--- config.mk ---
export PLATFORM = ihp-sg13g2
export DESIGN_NAME = pulse_swallow_ctrl
export DESIGN_NICKNAME = d
export VERILOG_FILES = /design/src/rtl/pulse_swallow_ctrl_pkg.sv /design/src/rtl/pulse_swallow_ctrl_load_down_counter.sv /design/src/rtl/pulse_swallow_ctrl.sv
export SDC_FILE = /design/constraint.sdc
export NUM_CORES = 1
export LEC_CHECK = 0
export BUFFER_PORTS_ARGS = -buffer_cell sg13g2_buf_2
export CAP_MARGIN = 5
export CELL_PAD_IN_SITES_DETAIL_PLACEMENT = 1
export CELL_PAD_IN_SITES_GLOBAL_PLACEMENT = 2
export CORE_AREA = 20 20 144 147
export DETAILED_ROUTE_END_ITERATION = 6
export DIE_AREA = 0 0 164 167
export GPL_ROUTABILITY_DRIVEN = 0
export MAX_ROUTING_LAYER = Metal4
export PLACE_DENSITY = 0.85
export SLEW_MARGIN = 20
export SYNTH_ARGS = -nofsm -noshare
export SYNTH_HDL_FRONTEND = slang
export SYNTH_SLANG_ARGS = --single-unit
--- constraint.sdc ---
create_clock -name clk_in -period 2.15 [get_ports clk_in]
set_input_delay 0.215 -clock clk_in [delete_from_list [all_inputs] [get_ports clk_in]]
set_output_delay 0.215 -clock clk_in [all_outputs]
set_load 0.005 [all_outputs]
--- src/rtl/pulse_swallow_ctrl_pkg.sv ---
// Shared width default and controller state encoding for the pulse-swallow divider.
package pulse_swallow_ctrl_pkg;

    localparam int PSC_W = 8;

    typedef enum logic [1:0] {
        IDLE    = 2'd0,
        SWALLOW = 2'd1,
        NORMAL  = 2'd2
    } psc_state_e;

endpackage

--- src/rtl/pulse_swallow_ctrl_load_down_counter.sv ---
// W-bit down counter with synchronous load; holds at zero and flags it.
module load_down_counter
    import pulse_swallow_ctrl_pkg::*;
#(
    parameter int W = PSC_W
) (
    input  logic         clk_i,
    input  logic         rst_ni,
    input  logic         load_i,
    input  logic [W-1:0] load_val_i,
    input  logic         dec_i,
    output logic [W-1:0] cnt_o,
    output logic         zero_o
);

    logic [W-1:0] cnt_q;
    logic [W-1:0] cnt_d;

    always_comb begin
        cnt_d = cnt_q;
        if (load_i) begin
            cnt_d = load_val_i;
        end else if (dec_i && (cnt_q != '0)) begin
            cnt_d = cnt_q - W'(1);
        end
    end

    always_ff @(posedge clk_i) begin
        if (!rst_ni) begin
            cnt_q <= '0;
        end else begin
            cnt_q <= cnt_d;
        end
    end

    assign cnt_o  = cnt_q;
    assign zero_o = (cnt_q == '0);

endmodule

--- src/rtl/pulse_swallow_ctrl.sv ---
// Pulse-swallow controller for a 2/3 dual-modulus prescaler: N = 2*P + min(S, P).
module pulse_swallow_ctrl
    import pulse_swallow_ctrl_pkg::*;
#(
    parameter int W = PSC_W
) (
    input  logic         clk_in,
    input  logic         rst_n,
    input  logic [W-1:0] p_val,
    input  logic [W-1:0] s_val,
    input  logic         load,
    output logic         mod,
    output logic         div_out
);

    psc_state_e   state_q, state_d;
    logic [W-1:0] p_act_q, p_act_d;
    logic [W-1:0] s_act_q, s_act_d;
    logic [W-1:0] p_sh_q, s_sh_q;
    logic [W-1:0] p_new, s_new;
    logic [W-1:0] src_p, src_s, s_eff;
    logic [W-1:0] cnt_q, scnt_q;
    logic [W-1:0] cnt_ld_val, scnt_ld_val;
    logic         cnt_zero, scnt_zero;
    logic         ctr_ld, ctr_dec, start;

    // A load coinciding with a wrap or idle edge bypasses the shadow registers.
    assign p_new = load ? p_val : p_sh_q;
    assign s_new = load ? s_val : s_sh_q;

    always_comb begin
        state_d     = state_q;
        p_act_d     = p_act_q;
        s_act_d     = s_act_q;
        src_p       = '0;
        src_s       = '0;
        s_eff       = '0;
        start       = 1'b0;
        ctr_ld      = 1'b0;
        ctr_dec     = 1'b0;
        cnt_ld_val  = '0;
        scnt_ld_val = '0;
        case (state_q)
            IDLE: begin
                if (p_act_q != '0) begin
                    start = 1'b1;
                    src_p = p_act_q;
                    src_s = s_act_q;
                end else begin
                    p_act_d = p_new;
                    s_act_d = s_new;
                end
            end
            SWALLOW, NORMAL: begin
                if (cnt_zero) begin
                    p_act_d = p_new;
                    s_act_d = s_new;
                    if (p_new == '0) begin
                        state_d = IDLE;
                        ctr_ld  = 1'b1;
                    end else begin
                        start = 1'b1;
                        src_p = p_new;
                        src_s = s_new;
                    end
                end else begin
                    ctr_dec = 1'b1;
                    if ((state_q == SWALLOW) && ((scnt_q == W'(1)) || scnt_zero)) begin
                        state_d = NORMAL;
                    end
                end
            end
            default: begin
                state_d = IDLE;
                ctr_ld  = 1'b1;
            end
        endcase
        // Period start: cnt counts P-1 down to the div_out cycle, scnt the divide-by-3 cycles.
        if (start) begin
            s_eff       = (src_s > src_p) ? src_p : src_s;
            ctr_ld      = 1'b1;
            cnt_ld_val  = src_p - W'(1);
            scnt_ld_val = s_eff;
            state_d     = (s_eff != '0) ? SWALLOW : NORMAL;
        end
    end

    always_ff @(posedge clk_in) begin
        if (!rst_n) begin
            state_q <= IDLE;
            p_act_q <= '0;
            s_act_q <= '0;
            p_sh_q  <= '0;
            s_sh_q  <= '0;
        end else begin
            state_q <= state_d;
            p_act_q <= p_act_d;
            s_act_q <= s_act_d;
            if (load) begin
                p_sh_q <= p_val;
                s_sh_q <= s_val;
            end
        end
    end

    load_down_counter #(.W(W)) u_cnt (
        .clk_i      (clk_in),
        .rst_ni     (rst_n),
        .load_i     (ctr_ld),
        .load_val_i (cnt_ld_val),
        .dec_i      (ctr_dec),
        .cnt_o      (cnt_q),
        .zero_o     (cnt_zero)
    );

    load_down_counter #(.W(W)) u_scnt (
        .clk_i      (clk_in),
        .rst_ni     (rst_n),
        .load_i     (ctr_ld),
        .load_val_i (scnt_ld_val),
        .dec_i      (ctr_dec),
        .cnt_o      (scnt_q),
        .zero_o     (scnt_zero)
    );

    assign mod     = (state_q == SWALLOW);
    assign div_out = (state_q != IDLE) && cnt_zero;

endmodule

==> results.md, run 1 <==
- Cell internal power was estimated by the tool at 2.77 mW.
- For this design the top-level I/O count stands at 21.
- Clock-pin slew was measured on the worst setup and hold paths at 0.06 ns.
- The detailed-route wire length per cell is 26.0 microns.
- The total count of hold-check failures in the final report is 0.
- The setup path with the least slack is of type reg2reg.
- The clock insertion delay at the later pin of the skew report is 0.23 ns.
- The shortest period the worst path allows is 2.12 ns.
- The synthesized netlist contains 37 unique library cells.
- Setup repair after global routing could not meet its margin everywhere.
- In this run the worst hold path is classified as in2reg.
- The initial core utilization is 0.411.
- For this run, design rule violations remaining after detail routing come to 0.
- OpenSTA, run right after detailed placement, puts the worst setup slack at -0.0302 ns.
- Each instance of the synthesized netlist takes up on average 15.4 sq um.
- CTS built an H-tree with a depth of 3.
- The number of max-fanout violations in the final report came to 0.
- In the final design database the tool counted 539 nets.
- The number of buffers added by the clock tree synthesis step is 9.
- The first detailed-routing pass ran for 4 iterations.
- The clock drives 50 sinks.
- Of the total power, the clock network draws 0.089.
- Of the total power, the share spent switching nets is 0.383.
- Power comes to 4.49 mW.
- The total number of yosys warnings is 1.
- Relative to the synthesized area, the layout overhead comes to 15.6%.
- Summed over all nets, the half-perimeter wirelength after detailed placement is 10700 microns.
- The startpoint kind of the worst setup timing path is a flop.
- The final layout contains routed wiring with a total length of 13600 microns.
- Detailed routing placed a total of 5950 microns of wire on Metal3.
- The detailed router put a total of 7350 microns of wire on Metal2.
- For this block, the initial DRC count from the detailed router was 139.
- The post-route worst setup slack is 0.0350 ns.
- The flow ran to the end, and the final reports show no timing, DRC or antenna violations.
- The final cycle utilization of the critical path is 0.984.
- Measured along the x axis, the die boundary spans 164 microns.
- For this run, the register share of the synthesized area comes to 0.398.
- Across the placement rows, the number of tap cells is 0.
- Headroom to the max-slew limit came out at 0.864.
- Data arrives at the worst endpoint at 2.21 ns.
- IR analysis of the VDD net gives a maximum drop of 12.9 mV.
- The kind of end point of the critical path is a flop.
- In this run the worst path has a maximum fanout of 5.
- For this design the ratio of total power to cell area is 632 mW/mm^2.
- The number of buffers inserted by port buffering is 20.
- The global-route usage over all layers is 0.0943.
- Global routing finished with a remaining overflow of 0.
- The initial antenna violation count came to 0.
- The worst path required time is 2.24 ns.
- In this run the deepest clock path goes through 2 buffers.
- The part of the total power dissipated in combinational logic is 0.545.
- The count of vias placed by the detailed router is 3251.
- The final clock skew is 0.00825 ns.
- The core region is 0.0150 sq mm.
- The CTS root buffer is buf_4.
- The clock tree from TritonCTS is done.
- The die covers 0.0274 sq mm.
- The number of nets with antenna violations after detailed routing is 0.
- Entering global routing, the biggest net connects 9 pins.
- At the pin with the least slew margin, the transition time is 0.340 ns.
- The total negative slack is 0 ns.
- Synthesis produced 400 cells.
- The leakage dissipation is 468 nW.
- The number of synthesized register bits is 50.
- Timing would allow up to 473 MHz.
- In the routed layout, each cell is associated on average with a via count of 6.20.
- The Metal4 routed wirelength is 339 microns.
- In this run the core area contains 32 standard-cell rows.
- Of the cells placed in the final design, the portion with a size suffix greater than 1 is 0.151.
- The final count of negative-setup-slack endpoints is 0.
- The analysis attributes to net switching a power of 1.72 mW.
- The number of max-slew violations in the final report is 0.
- The post-route cell area is 0.00711 sq mm.
- The via count of the first global-routing pass came to 3431.
- Once placement finished, the instance area stood at 0.00667 sq mm.
- The first global-routing pass estimated 21900 microns of wire.
- Summing every instance area after synthesis gives 0.00615 sq mm.
- Across the run, the number of max-cap violations was 0.
- The sequential cell fraction of total power is 0.366.
- 0 antenna diodes ended up in the layout.
- The height of the die is 167 microns.
-- cells by family after synthesis --
group,Yosys count,synth area share
DFF,50,0.398
buffers and inverters,42,0.0720
muxes,22,0.0658
other,1,0.00118
and+or+nand+nor,164,0.252
xor gates and xnor gates,13,0.0307
AOI/OAI and AO/OA,108,0.181
-- synth_stat cells (all sizes together) --
master	number	area share
mux2	22	0.066
nor2	42	0.050
xnor2	12	0.028
o21ai	31	0.046
a22oi	20	0.035
nand3	12	0.018
a21o	7	0.014
nand2b	6	0.0097
dfrbpq	50	0.40
or4	2	0.0053
nand2	19	0.025
and3	4	0.0083
nor3	22	0.034
nor4	10	0.027
and2	22	0.033
nand4	9	0.016
nand3b	4	0.0083
inv	8	0.0071
nor2b	6	0.0088
or2	4	0.0059
or3	2	0.0044
a21oi	41	0.064
xor2	1	0.0024
tiehi	1	0.0012
buf	34	0.065
a221oi	9	0.021
-- metrics by stage --
stage / cells / hold WS [ns] / util
floorplan: 449 / 0.285 / -
finish: 524 / 0.213 / 0.475
CTS: 505 / 0.208 / 0.459
global placement: 486 / 0.303 / 0.445
detailed placement: 486 / 0.303 / 0.445
global route: 524 / 0.206 / 0.475
-- sequential cells by signal, indices dropped and copies added (netlist names) --
name and flops:
state_q 2, s_act_q 8, p_sh_q 8, u_scnt.cnt_o 8
s_sh_q 8, p_act_q 8, u_cnt.cnt_o 8
-- per-layer routing --
| layer | global-route usage | vias to the layer above | share of wire |
|---|---|---|---|
| Metal5 | - | - | 0 |
| Metal4 | 0.00195 | 0 | 0.025 |
| Metal3 | 0.110 | 63 | 0.44 |
| Metal2 | 0.167 | 1519 | 0.54 |
| Metal1 | - | 1669 | - |
-- power by group through the flow --
stage | combinational, mW | clock, mW | sequential, mW
after floorplan | 1.77 | 0 | 1.63
after global placement | 2.16 | 0 | 1.65
after detailed placement | 2.22 | 0 | 1.66
after CTS | 2.26 | 0.412 | 1.64
after global routing | 2.70 | 0.450 | 1.66
final | 2.45 | 0.398 | 1.64
-- cell usage in the layout, fill, tap and decap left out, types with 5 or more instances in the layout --
cell,Yosys,routed
nor2_1,42,41
nand4_1,9,9
inv_1,8,13
tiehi,1,50
nand2b_1,5,5
o21ai_1,31,31
nand2_2,4,6
a22oi_1,20,20
a221oi_1,9,9
a21o_1,7,7
nand2_1,15,13
nand3_1,12,12
xnor2_1,12,12
nor3_1,21,21
mux2_1,19,19
a21oi_1,37,37
and2_1,21,21
dfrbpq_1,50,46
nor4_2,5,7
buf_1,14,57
buf_4,8,10
buf_2,7,33
nor2b_1,6,6
-- cell type report --
class | count | area (sq um)
multi-input combinational | 307 | 3290
inverter | 8 | 45.4
clock buffer | 9 | 131
tie | 50 | 363
sequential | 50 | 2460
clock inverter | 6 | 32.7
timing repair buffer | 94 | 798
fill | 1100 | 7870
-- timing repair --
| action | CTS | global route |
|---|---|---|
| hold endpoints to repair | 0 | 0 |
| gates resized for setup | 2 | 24 |
| setup endpoints to repair | 8 | 9 |
| pin swaps | 3 | 15 |
| setup buffers | 4 | 19 |
| hold buffers | 0 | 0 |
-- critical path, stage by stage (launching register included) --
cell and delay [ns]:
dfrbpq_2 0.19, or4_2 0.26, nor4_2 0.11, buf_4 0.15, buf_8 0.09, nand2_2 0.04, o21ai_1 0.09, buf_2 0.12
nor2_2 0.05, nor3_2 0.14, nand4_1 0.13, a22oi_1 0.17, buf_1 0.12, mux2_1 0.16, a221oi_1 0.14
-- path summary, 6_finish.rpt --
check	start	end	slack (ns)	cells after the start
hold reg to reg	s_act_q[6]	s_act_q[6]	0.32	2
setup / recovery	u_cnt.cnt_o[4]	u_scnt.cnt_o[0]	0.03	14
setup reg to reg	u_cnt.cnt_o[4]	u_scnt.cnt_o[0]	0.03	14
hold / removal	rst_n	p_sh_q[6]	0.21	2
No activity file was read; power rests on OpenSTA's default activity.
==> run 2: changes to the inputs <==
CORE_AREA = 20 20 168 127   (was 20 20 144 147)
CTS_BUF_LIST = sg13g2_buf_4 sg13g2_buf_8 sg13g2_buf_16   (was not set)
DIE_AREA = 0 0 188 147   (was 0 0 164 167)
==> run 2 against run 1 <==
  * The run now ends with negative setup slack unresolved
  * Die area is 0.91% higher
  * Final cell count unchanged
  * Via count rose by 0.89%
  * Final area increased by 0.48%
  * Critical path type unchanged
  * Critical endpoint unchanged
  * Largest cell class unchanged
==> results.md, run 2 (synthesis gave the netlist of run 1 again) <==
- The checks that failed: negative setup slack.
- The final cycle utilization of the critical path is 1.03 (was 0.984).
- The placed wire-length estimate after detailed placement is 11300 microns (was 10700 microns).
- The startpoint kind of the worst setup timing path is a flop (unchanged).
- The number of buffers added by the clock tree synthesis step is 9 (unchanged).
- The slew at the pin closest to its max-slew limit is 0.330 ns (was 0.340 ns).
- The class of the most critical setup path was reg2reg (unchanged).
- The die area is 0.0276 sq mm (was 0.0274 sq mm).
- The area taken by flip-flops and latches came to 0.00246 sq mm (unchanged).
- The total global routing overflow was 0 (unchanged).
- The chip width came to 188 microns (was 164 microns).
- Cell breakdown of the critical path: or4_2 > nor4_2 > buf_8 > buf_1 > nand2_2 > o21ai_1 > nand3_1 > a21oi_2 > a221oi_1 > a22oi_1 > buf_1 > mux2_1 > a221oi_1 (was or4_2 > nor4_2 > buf_4 > buf_8 > nand2_2 > o21ai_1 > buf_2 > nor2_2 > nor3_2 > nand4_1 > a22oi_1 > buf_1 > mux2_1 > a221oi_1).
- The origin of the worst setup path is u_cnt.cnt_o[3] (was u_cnt.cnt_o[4]).
- Unrepaired setup endpoints after global routing: true (unchanged).
- The total power consumption of the routed design is 4.69 mW (was 4.49 mW).
- The worst-path maximum fanout was 6 (was 5).
- The final clock skew was 0.00227 ns (was 0.00825 ns).
- The global-route usage over all layers is 0.0987 (was 0.0943).
- The number of nets with antenna violations after detailed routing is 0 (unchanged).
- The worst ir drop on vdd came to 7.12 mV (was 12.9 mV).
- The detailed-route wire length per cell is 28.0 microns (was 26.0 microns).
- The share of final-layout standard cells stronger than drive strength 1 is 0.134 (was 0.151).
- The number of rows in the core area is 27 (was 32).
- The length of routed Metal3 wiring is 7100 microns (was 5950 microns).
- The filler cell count in the final layout was 1092 (was 1100).
- The data arrival at the endpoint of the critical path is 2.25 ns (was 2.21 ns).
- The area of combinational cells with multiple inputs is 0.00326 sq mm (was 0.00329 sq mm).
- The count of inserted tapcells is 0 (unchanged).
- The start of the worst register-to-register path is u_cnt.cnt_o[3] (was u_cnt.cnt_o[4]).
- The layout overhead on the synthesized area is 16.2% (was 15.6%).
- The number of search-and-repair iterations in the first detailed-routing pass was 4 (unchanged).
- The reported max-cap violation count came to 0 (unchanged).
- Status: finished with violations (was finished clean).
- The kind of end point of the critical path is a flop (unchanged).
- The setup slack of the most critical reg-to-reg path is -0.06 ns (was 0.03 ns).
- The maximum cell stage delay along the critical path is 0.26 ns (about the same).
- The clock tree from TritonCTS is done (unchanged).
- The initial antenna violation count is 0 (unchanged).
- The worst min-delay path category is in2reg (unchanged).
- Commonest cells after routing, fill and taps aside: 61 x buf_1, 50 x tiehi, 46 x dfrbpq_1 (was 57 x buf_1, 50 x tiehi, 46 x dfrbpq_1).
- The count of boundary I/O pins is 21 (unchanged).
- The cell at the slowest stage of the critical path is or4_2 (unchanged).
- The buffer levels on the longest clock path was 2 (unchanged).
- The post-route cell area is 0.00715 sq mm (was 0.00711 sq mm).
- The CTS root buffer is buf_8 (was buf_4).
- The depth of the most critical reg-to-reg path is 13 (was 14).
- The count of vias placed by the detailed router is 3280 (was 3251).
- The DRC violation count after routing is 0 (unchanged).
- The antenna diode count is 0 (unchanged).
- The capture point of the worst path is u_scnt.cnt_o[0] (unchanged).
- The total count of hold-check failures in the final report is 0 (unchanged).
- The shortest period the worst path allows is 2.21 ns (was 2.12 ns).
- The maximum number of pins on one net before global-route repair is 9 (unchanged).
- The starting DRC count in detailed routing is 186 (was 139).
- The routed via count divided by cell count was 6.26 (was 6.20).
- The number of max-fanout violations in the final report came to 0 (unchanged).
- The maximum clock frequency is 452 MHz (was 473 MHz).
- The post-place instance area is 0.00671 sq mm (was 0.00667 sq mm).
- The depth of the CTS H-tree was 3 (unchanged).
- The number of buffers inserted by port buffering is 20 (unchanged).
- The clock insertion delay at the later pin of the skew report is 0.18 ns (was 0.23 ns).
- The initial core utilization came to 0.408 (was 0.411).
- The most common cell after layout, fill and taps aside is buf_1 (unchanged).
- The routed length on Metal2 is 7060 microns (was 7350 microns).
- The worst path required time is 2.19 ns (was 2.24 ns).
- The core region area is 0.0151 sq mm (was 0.0150 sq mm).
- The worst hold path startpoint is rst_n (unchanged).
- The TritonCTS sink count is 50 (unchanged).
- The end of the worst register-to-register path is u_scnt.cnt_o[0] (unchanged).
- The power density over the cells is 656 mW/mm^2 (was 632 mW/mm^2).
- The count of nets after finishing is 539 (unchanged).
- The wire length of the first global-routing pass was 22700 microns (was 21900 microns).
- The via count of the first global-routing pass is 3485 (was 3431).
- The total wire length after detailed routing came to 14700 microns (was 13600 microns).
- The post-route worst setup slack is -0.0623 ns (was 0.0350 ns).
- The final count of negative-setup-slack endpoints came to 6 (was 0).
- The height of the die is 147 microns (was 167 microns).
- The worst slew slack as a fraction of its limit is 0.868 (was 0.864).
- The leakage dissipation is 475 nW (was 468 nW).
- The clock edge transition at the registers on the reported setup and hold paths came to 0.03 ns (was 0.06 ns).
- The number of max-slew violations in the final report is 0 (unchanged).
- The Metal4 routed wirelength was 526 microns (was 339 microns).
## run 2: cell count changes in the layout (fill, tap and decap cells not counted), moves of 2 or more
cell and change:
buf_4 -8, buf_8 +8, buf_1 +4, buf_2 -4, nor4_1 +2, nor4_2 -2
## run 2: worst min-delay path by stage
stage / endpoint / slack [ns] / depth (start not counted)
2_1_floorplan: u_scnt.cnt_o[7] / 0.29 / 2
3_3_place_gp: s_act_q[7] / 0.30 / 2
3_5_place_dp: u_scnt.cnt_o[7] / 0.30 / 2
4_1_cts: u_scnt.cnt_o[2] / 0.28 / 3
5_1_grt: u_scnt.cnt_o[3] / 0.29 / 3
6_report: u_scnt.cnt_o[2] / 0.28 / 3
## run 2: power by group
group / internal, mW / total [mW] / switching, mW
combinational: 1.03 / 2.45 / 1.42
sequential: 1.56 / 1.67 / 0.111
clock: 0.317 / 0.568 / 0.251
total: 2.90 / 4.69 / 1.78
## run 2: area by class of cell
class / instances / share of cell area
clock buffer: 9 / 0.0297
clock inverter: 6 / 0.00457
inverter: 8 / 0.00609
multi-input combinational: 307 / 0.456
sequential: 50 / 0.344
tie: 50 / 0.0508
timing repair buffer: 94 / 0.109
## run 2: metal layers
| metal | track usage | vias to the layer above | part of all wire |
|---|---|---|---|
| Metal5 | - | - | 0 |
| Metal4 | 0.000328 | 0 | 0.036 |
| Metal3 | 0.126 | 93 | 0.48 |
| Metal2 | 0.161 | 1523 | 0.48 |
| Metal1 | - | 1664 | - |
## run 2: per-stage QoR
stage	instances	setup TNS, ns	hold slack, ns	util	setup slack (ns)
floorplan	449	0	0.285	-	0.227
global placement	488	-0.00296	0.303	0.445	-0.00277
detailed placement	488	-0.156	0.305	0.445	-0.0583
CTS	508	0	0.279	0.464	0.00396
global route	524	-0.996	0.291	0.474	-0.149
finish	524	-0.166	0.276	0.474	-0.0623
## run 2: timing repair
item | CTS | global route
endpoints found under the hold margin | 0 | 0
endpoints found under the setup margin | 6 | 8
pin swaps | 3 | 25
gates cloned | 0 | 0
setup buffers | 5 | 16
hold buffers | 0 | 0
gates resized for setup | 4 | 10
## run 2: critical path, delay by kind of cell, from the launching register on
family | cells | cell delay [ns]
simple gates | 4 | 0.65
buf+inv | 3 | 0.32
mux | 1 | 0.17
compound gates | 5 | 0.75
flops | 1 | 0.18
==> run 3: changes to the inputs <==
CORE_AREA = 20 20 108 198   (was 20 20 168 127)
DIE_AREA = 0 0 128 218   (was 0 0 188 147)
PLACE_DENSITY = 0.84   (was 0.85)
==> run 3 against run 2 <==
  * The flow now finishes without violations
  * Clock-buffer cell count is the same
  * Clock skew up 0.0037 ns
  * Final cell count rose by 0.19%
  * Global-route usage rose by 0.34 points
  * Register-to-register slack better by 0.09 ns
  * Final area up 0.61%
  * Via count increased by 2.0%
  * Sequential share of layout area shrank 0.21 points
  * Core utilization down 0.29 points
  * Combinational power about the same
  * Clock power about the same
  * Highest routed layer unchanged
==> results.md, run 3 (synthesis gave the netlist of run 1 again) <==
- The depth of the CTS H-tree is 3 (unchanged).
- The height of the die is 218 microns (was 147 microns).
- The number of max-slew violations in the final report was 0 (unchanged).
- The part of the total power dissipated in combinational logic is 0.527 (was 0.523).
- The part of the power in the clock network is 0.121 (about the same).
- The count of boundary I/O pins came to 21 (unchanged).
- The data arrival at the endpoint of the critical path was 2.16 ns (was 2.25 ns).
- The class of the most critical setup path is reg2reg (unchanged).
- The area of combinational cells with multiple inputs is 0.00328 sq mm (was 0.00326 sq mm).
- The routed length on Metal2 is 9080 microns (was 7060 microns).
- The length of routed Metal3 wiring is 4830 microns (was 7100 microns).
- The most common cell after layout, fill and taps aside is buf_1 (unchanged).
- The count of vias placed by the detailed router is 3346 (was 3280).
- The maximum clock frequency was 471 MHz (was 452 MHz).
- The power density over the cells is 653 mW/mm^2 (was 656 mW/mm^2).
- The total count of hold-check failures in the final report was 0 (unchanged).
- The startpoint kind of the worst setup timing path is a flop (unchanged).
- The count of non-filler cells in the finished layout is 525 (was 524).
- The final clock skew came to 0.00593 ns (was 0.00227 ns).
- The initial core utilization is 0.403 (was 0.408).
- The buffer levels on the longest clock path is 2 (unchanged).
- The switching part of the total power is 0.384 (was 0.381).
- The area taken by flip-flops and latches was 0.00246 sq mm (unchanged).
- The die area came to 0.0279 sq mm (was 0.0276 sq mm).
- The total global routing overflow is 0 (unchanged).
- The maximum number of pins on one net before global-route repair came to 9 (unchanged).
- The detailed-route wire length per cell is 27.8 microns (was 28.0 microns).
- The worst slew slack as a fraction of its limit came to 0.846 (was 0.868).
- The count of inserted tapcells came to 0 (unchanged).
- The number of buffers inserted by port buffering is 20 (unchanged).
- The sequential cell fraction of total power is 0.352 (was 0.356).
- The number of max-fanout violations in the final report is 0 (unchanged).
- The worst ir drop on vdd came to 7.39 mV (was 7.12 mV).
- The global-route usage over all layers is 0.102 (was 0.0987).
- The worst min-delay path category was in2reg (unchanged).
- The initial antenna violation count was 0 (unchanged).
- The final cycle utilization of the critical path is 0.987 (was 1.03).
- The final count of negative-setup-slack endpoints is 0 (was 6).
- The DRC violation count after routing came to 0 (unchanged).
- The net switching power of the design was 1.80 mW (was 1.78 mW).
- The count of nets after finishing came to 540 (was 539).
- The internal power of the cells is 2.90 mW (about the same).
- The cell at the slowest stage of the critical path was or4_2 (unchanged).
- The worst-path maximum fanout is 7 (was 6).
- The post-route worst setup slack came to 0.0273 ns (was -0.0623 ns).
- The filler cell count in the final layout is 1141 (was 1092).
- Status: finished clean (was finished with violations).
- The maximum cell stage delay along the critical path is 0.26 ns (about the same).
- The core region area is 0.0153 sq mm (was 0.0151 sq mm).
- The slew at the pin closest to its max-slew limit was 0.387 ns (was 0.330 ns).
- The antenna diode count came to 0 (unchanged).
- The starting DRC count in detailed routing is 186 (unchanged).
- The total wire length after detailed routing is 14600 microns (was 14700 microns).
- The number of search-and-repair iterations in the first detailed-routing pass is 4 (unchanged).
- Commonest cells after routing, fill and taps aside: 62 x buf_1, 50 x tiehi, 46 x dfrbpq_1 (was 61 x buf_1, 50 x tiehi, 46 x dfrbpq_1).
- The kind of end point of the critical path is a flop (unchanged).
- The placed wire-length estimate after detailed placement is 11800 microns (was 11300 microns).
- The layout overhead on the synthesized area is 16.9% (was 16.2%).
- The number of buffers inserted for hold repair after clock tree synthesis came to 0 (unchanged).
- The share of final-layout standard cells stronger than drive strength 1 was 0.141 (was 0.134).
- The number of buffers added by the clock tree synthesis step was 9 (unchanged).
- The routed via count divided by cell count is 6.37 (was 6.26).
- The clock edge transition at the registers on the reported setup and hold paths is 0.03 ns (about the same).
- The clock tree from TritonCTS is done (unchanged).
- The chip width came to 128 microns (was 188 microns).
- The number of rows in the core area is 46 (was 27).
- The worst path required time came to 2.19 ns (about the same).
- Unrepaired setup endpoints after global routing: true (unchanged).
- The hold slack was 0.228 ns (was 0.276 ns).
- The placed instance count is 492 (was 488).
- The Metal4 routed wirelength is 662 microns (was 526 microns).
- The number of nets with antenna violations after detailed routing is 0 (unchanged).
- The setup slack after placement is -0.0368 ns (was -0.0583 ns).
- The clock insertion delay at the later pin of the skew report is 0.18 ns (about the same).
- The wire length of the first global-routing pass is 22600 microns (was 22700 microns).
- The reported max-cap violation count is 0 (unchanged).
- The CTS root buffer is buf_8 (unchanged).
- The TritonCTS sink count is 50 (unchanged).
- The via count of the first global-routing pass is 3292 (was 3485).
- The leakage dissipation was 477 nW (was 475 nW).
- Cell breakdown of the critical path: or4_2 > nor4_2 > buf_8 > buf_2 > a22oi_1 > buf_2 > nand3_1 > nand3_1 > a221oi_1 > a22oi_1 > buf_1 > nor4_2 > a21oi_1 (was or4_2 > nor4_2 > buf_8 > buf_1 > nand2_2 > o21ai_1 > nand3_1 > a21oi_2 > a221oi_1 > a22oi_1 > buf_1 > mux2_1 > a221oi_1).
- The shortest period the worst path allows is 2.12 ns (was 2.21 ns).
-- run 3: changes by cell type in the layout (fill, tap and decap cells not counted) --
cell / before / now
a21oi_1: 37 / 34
buf_8: 11 / 12
nor4_2: 5 / 6
nor4_1: 5 / 4
buf_4: 2 / 1
a21oi_2: 4 / 7
buf_1: 61 / 62
-- run 3: final timing paths --
| path | cells past startpoint | slack [ns] | endpoint | start |
|---|---|---|---|---|
| max | 13 | 0.03 | state_q[0] | u_cnt.cnt_o[3] |
| min | 3 | 0.23 | u_scnt.cnt_o[2] | rst_n |
| max reg2reg | 13 | 0.03 | state_q[0] | u_cnt.cnt_o[3] |
| min reg2reg | 2 | 0.32 | u_scnt.cnt_o[7] | u_scnt.cnt_o[7] |
-- run 3: cell type report --
cell class	instances	share of cell area
multi-input combinational	307	0.457
sequential	50	0.342
timing repair buffer	95	0.111
tie	50	0.0505
clock buffer	9	0.0295
inverter	8	0.00606
clock inverter	6	0.00454
-- run 3: power groups by stage --
stage | registers [mW] | clock network, mW | logic [mW]
floorplan | 1.63 | 0 | 1.77
global placement | 1.66 | 0 | 2.24
detailed placement | 1.66 | 0 | 2.29
CTS | 1.65 | 0.585 | 2.35
global route | 1.67 | 0.618 | 2.70
finish | 1.65 | 0.568 | 2.48
-- run 3: worst max-delay path: cells and delay by family (launching register included) --
family / cells / cell delay, ns
AND/OR/NAND/NOR: 5 / 0.88
AO/OA/AOI/OAI: 4 / 0.48
buffers and inverters: 4 / 0.44
flip-flops: 1 / 0.18
-- run 3: what timing repair did --
action                                 in CTS  in global routing
setup endpoints to repair                   5                  9
setup buffers                               3                 15
endpoints found under the hold margin       0                  0
resized for setup                           1                 17
pin swaps                                   2                 19
-- run 3: stage by stage --
stage / total power [mW] / cell area (sq um) / utilization / setup TNS, ns
floorplan: 3.40 / 6510 / - / 0
global placement: 3.89 / 6740 / 0.441 / 0
detailed placement: 3.95 / 6740 / 0.441 / -0.158
CTS: 4.58 / 7010 / 0.459 / 0
global route: 4.99 / 7190 / 0.471 / -0.316
finish: 4.70 / 7190 / 0.471 / 0
-- run 3: metal layers --
layer,share of wire,global-route usage,vias to the layer above
Metal4,0.045,0.00442,0
Metal1,-,-,1672
Metal5,0,-,-
Metal3,0.33,0.0834,82
Metal2,0.62,0.223,1592
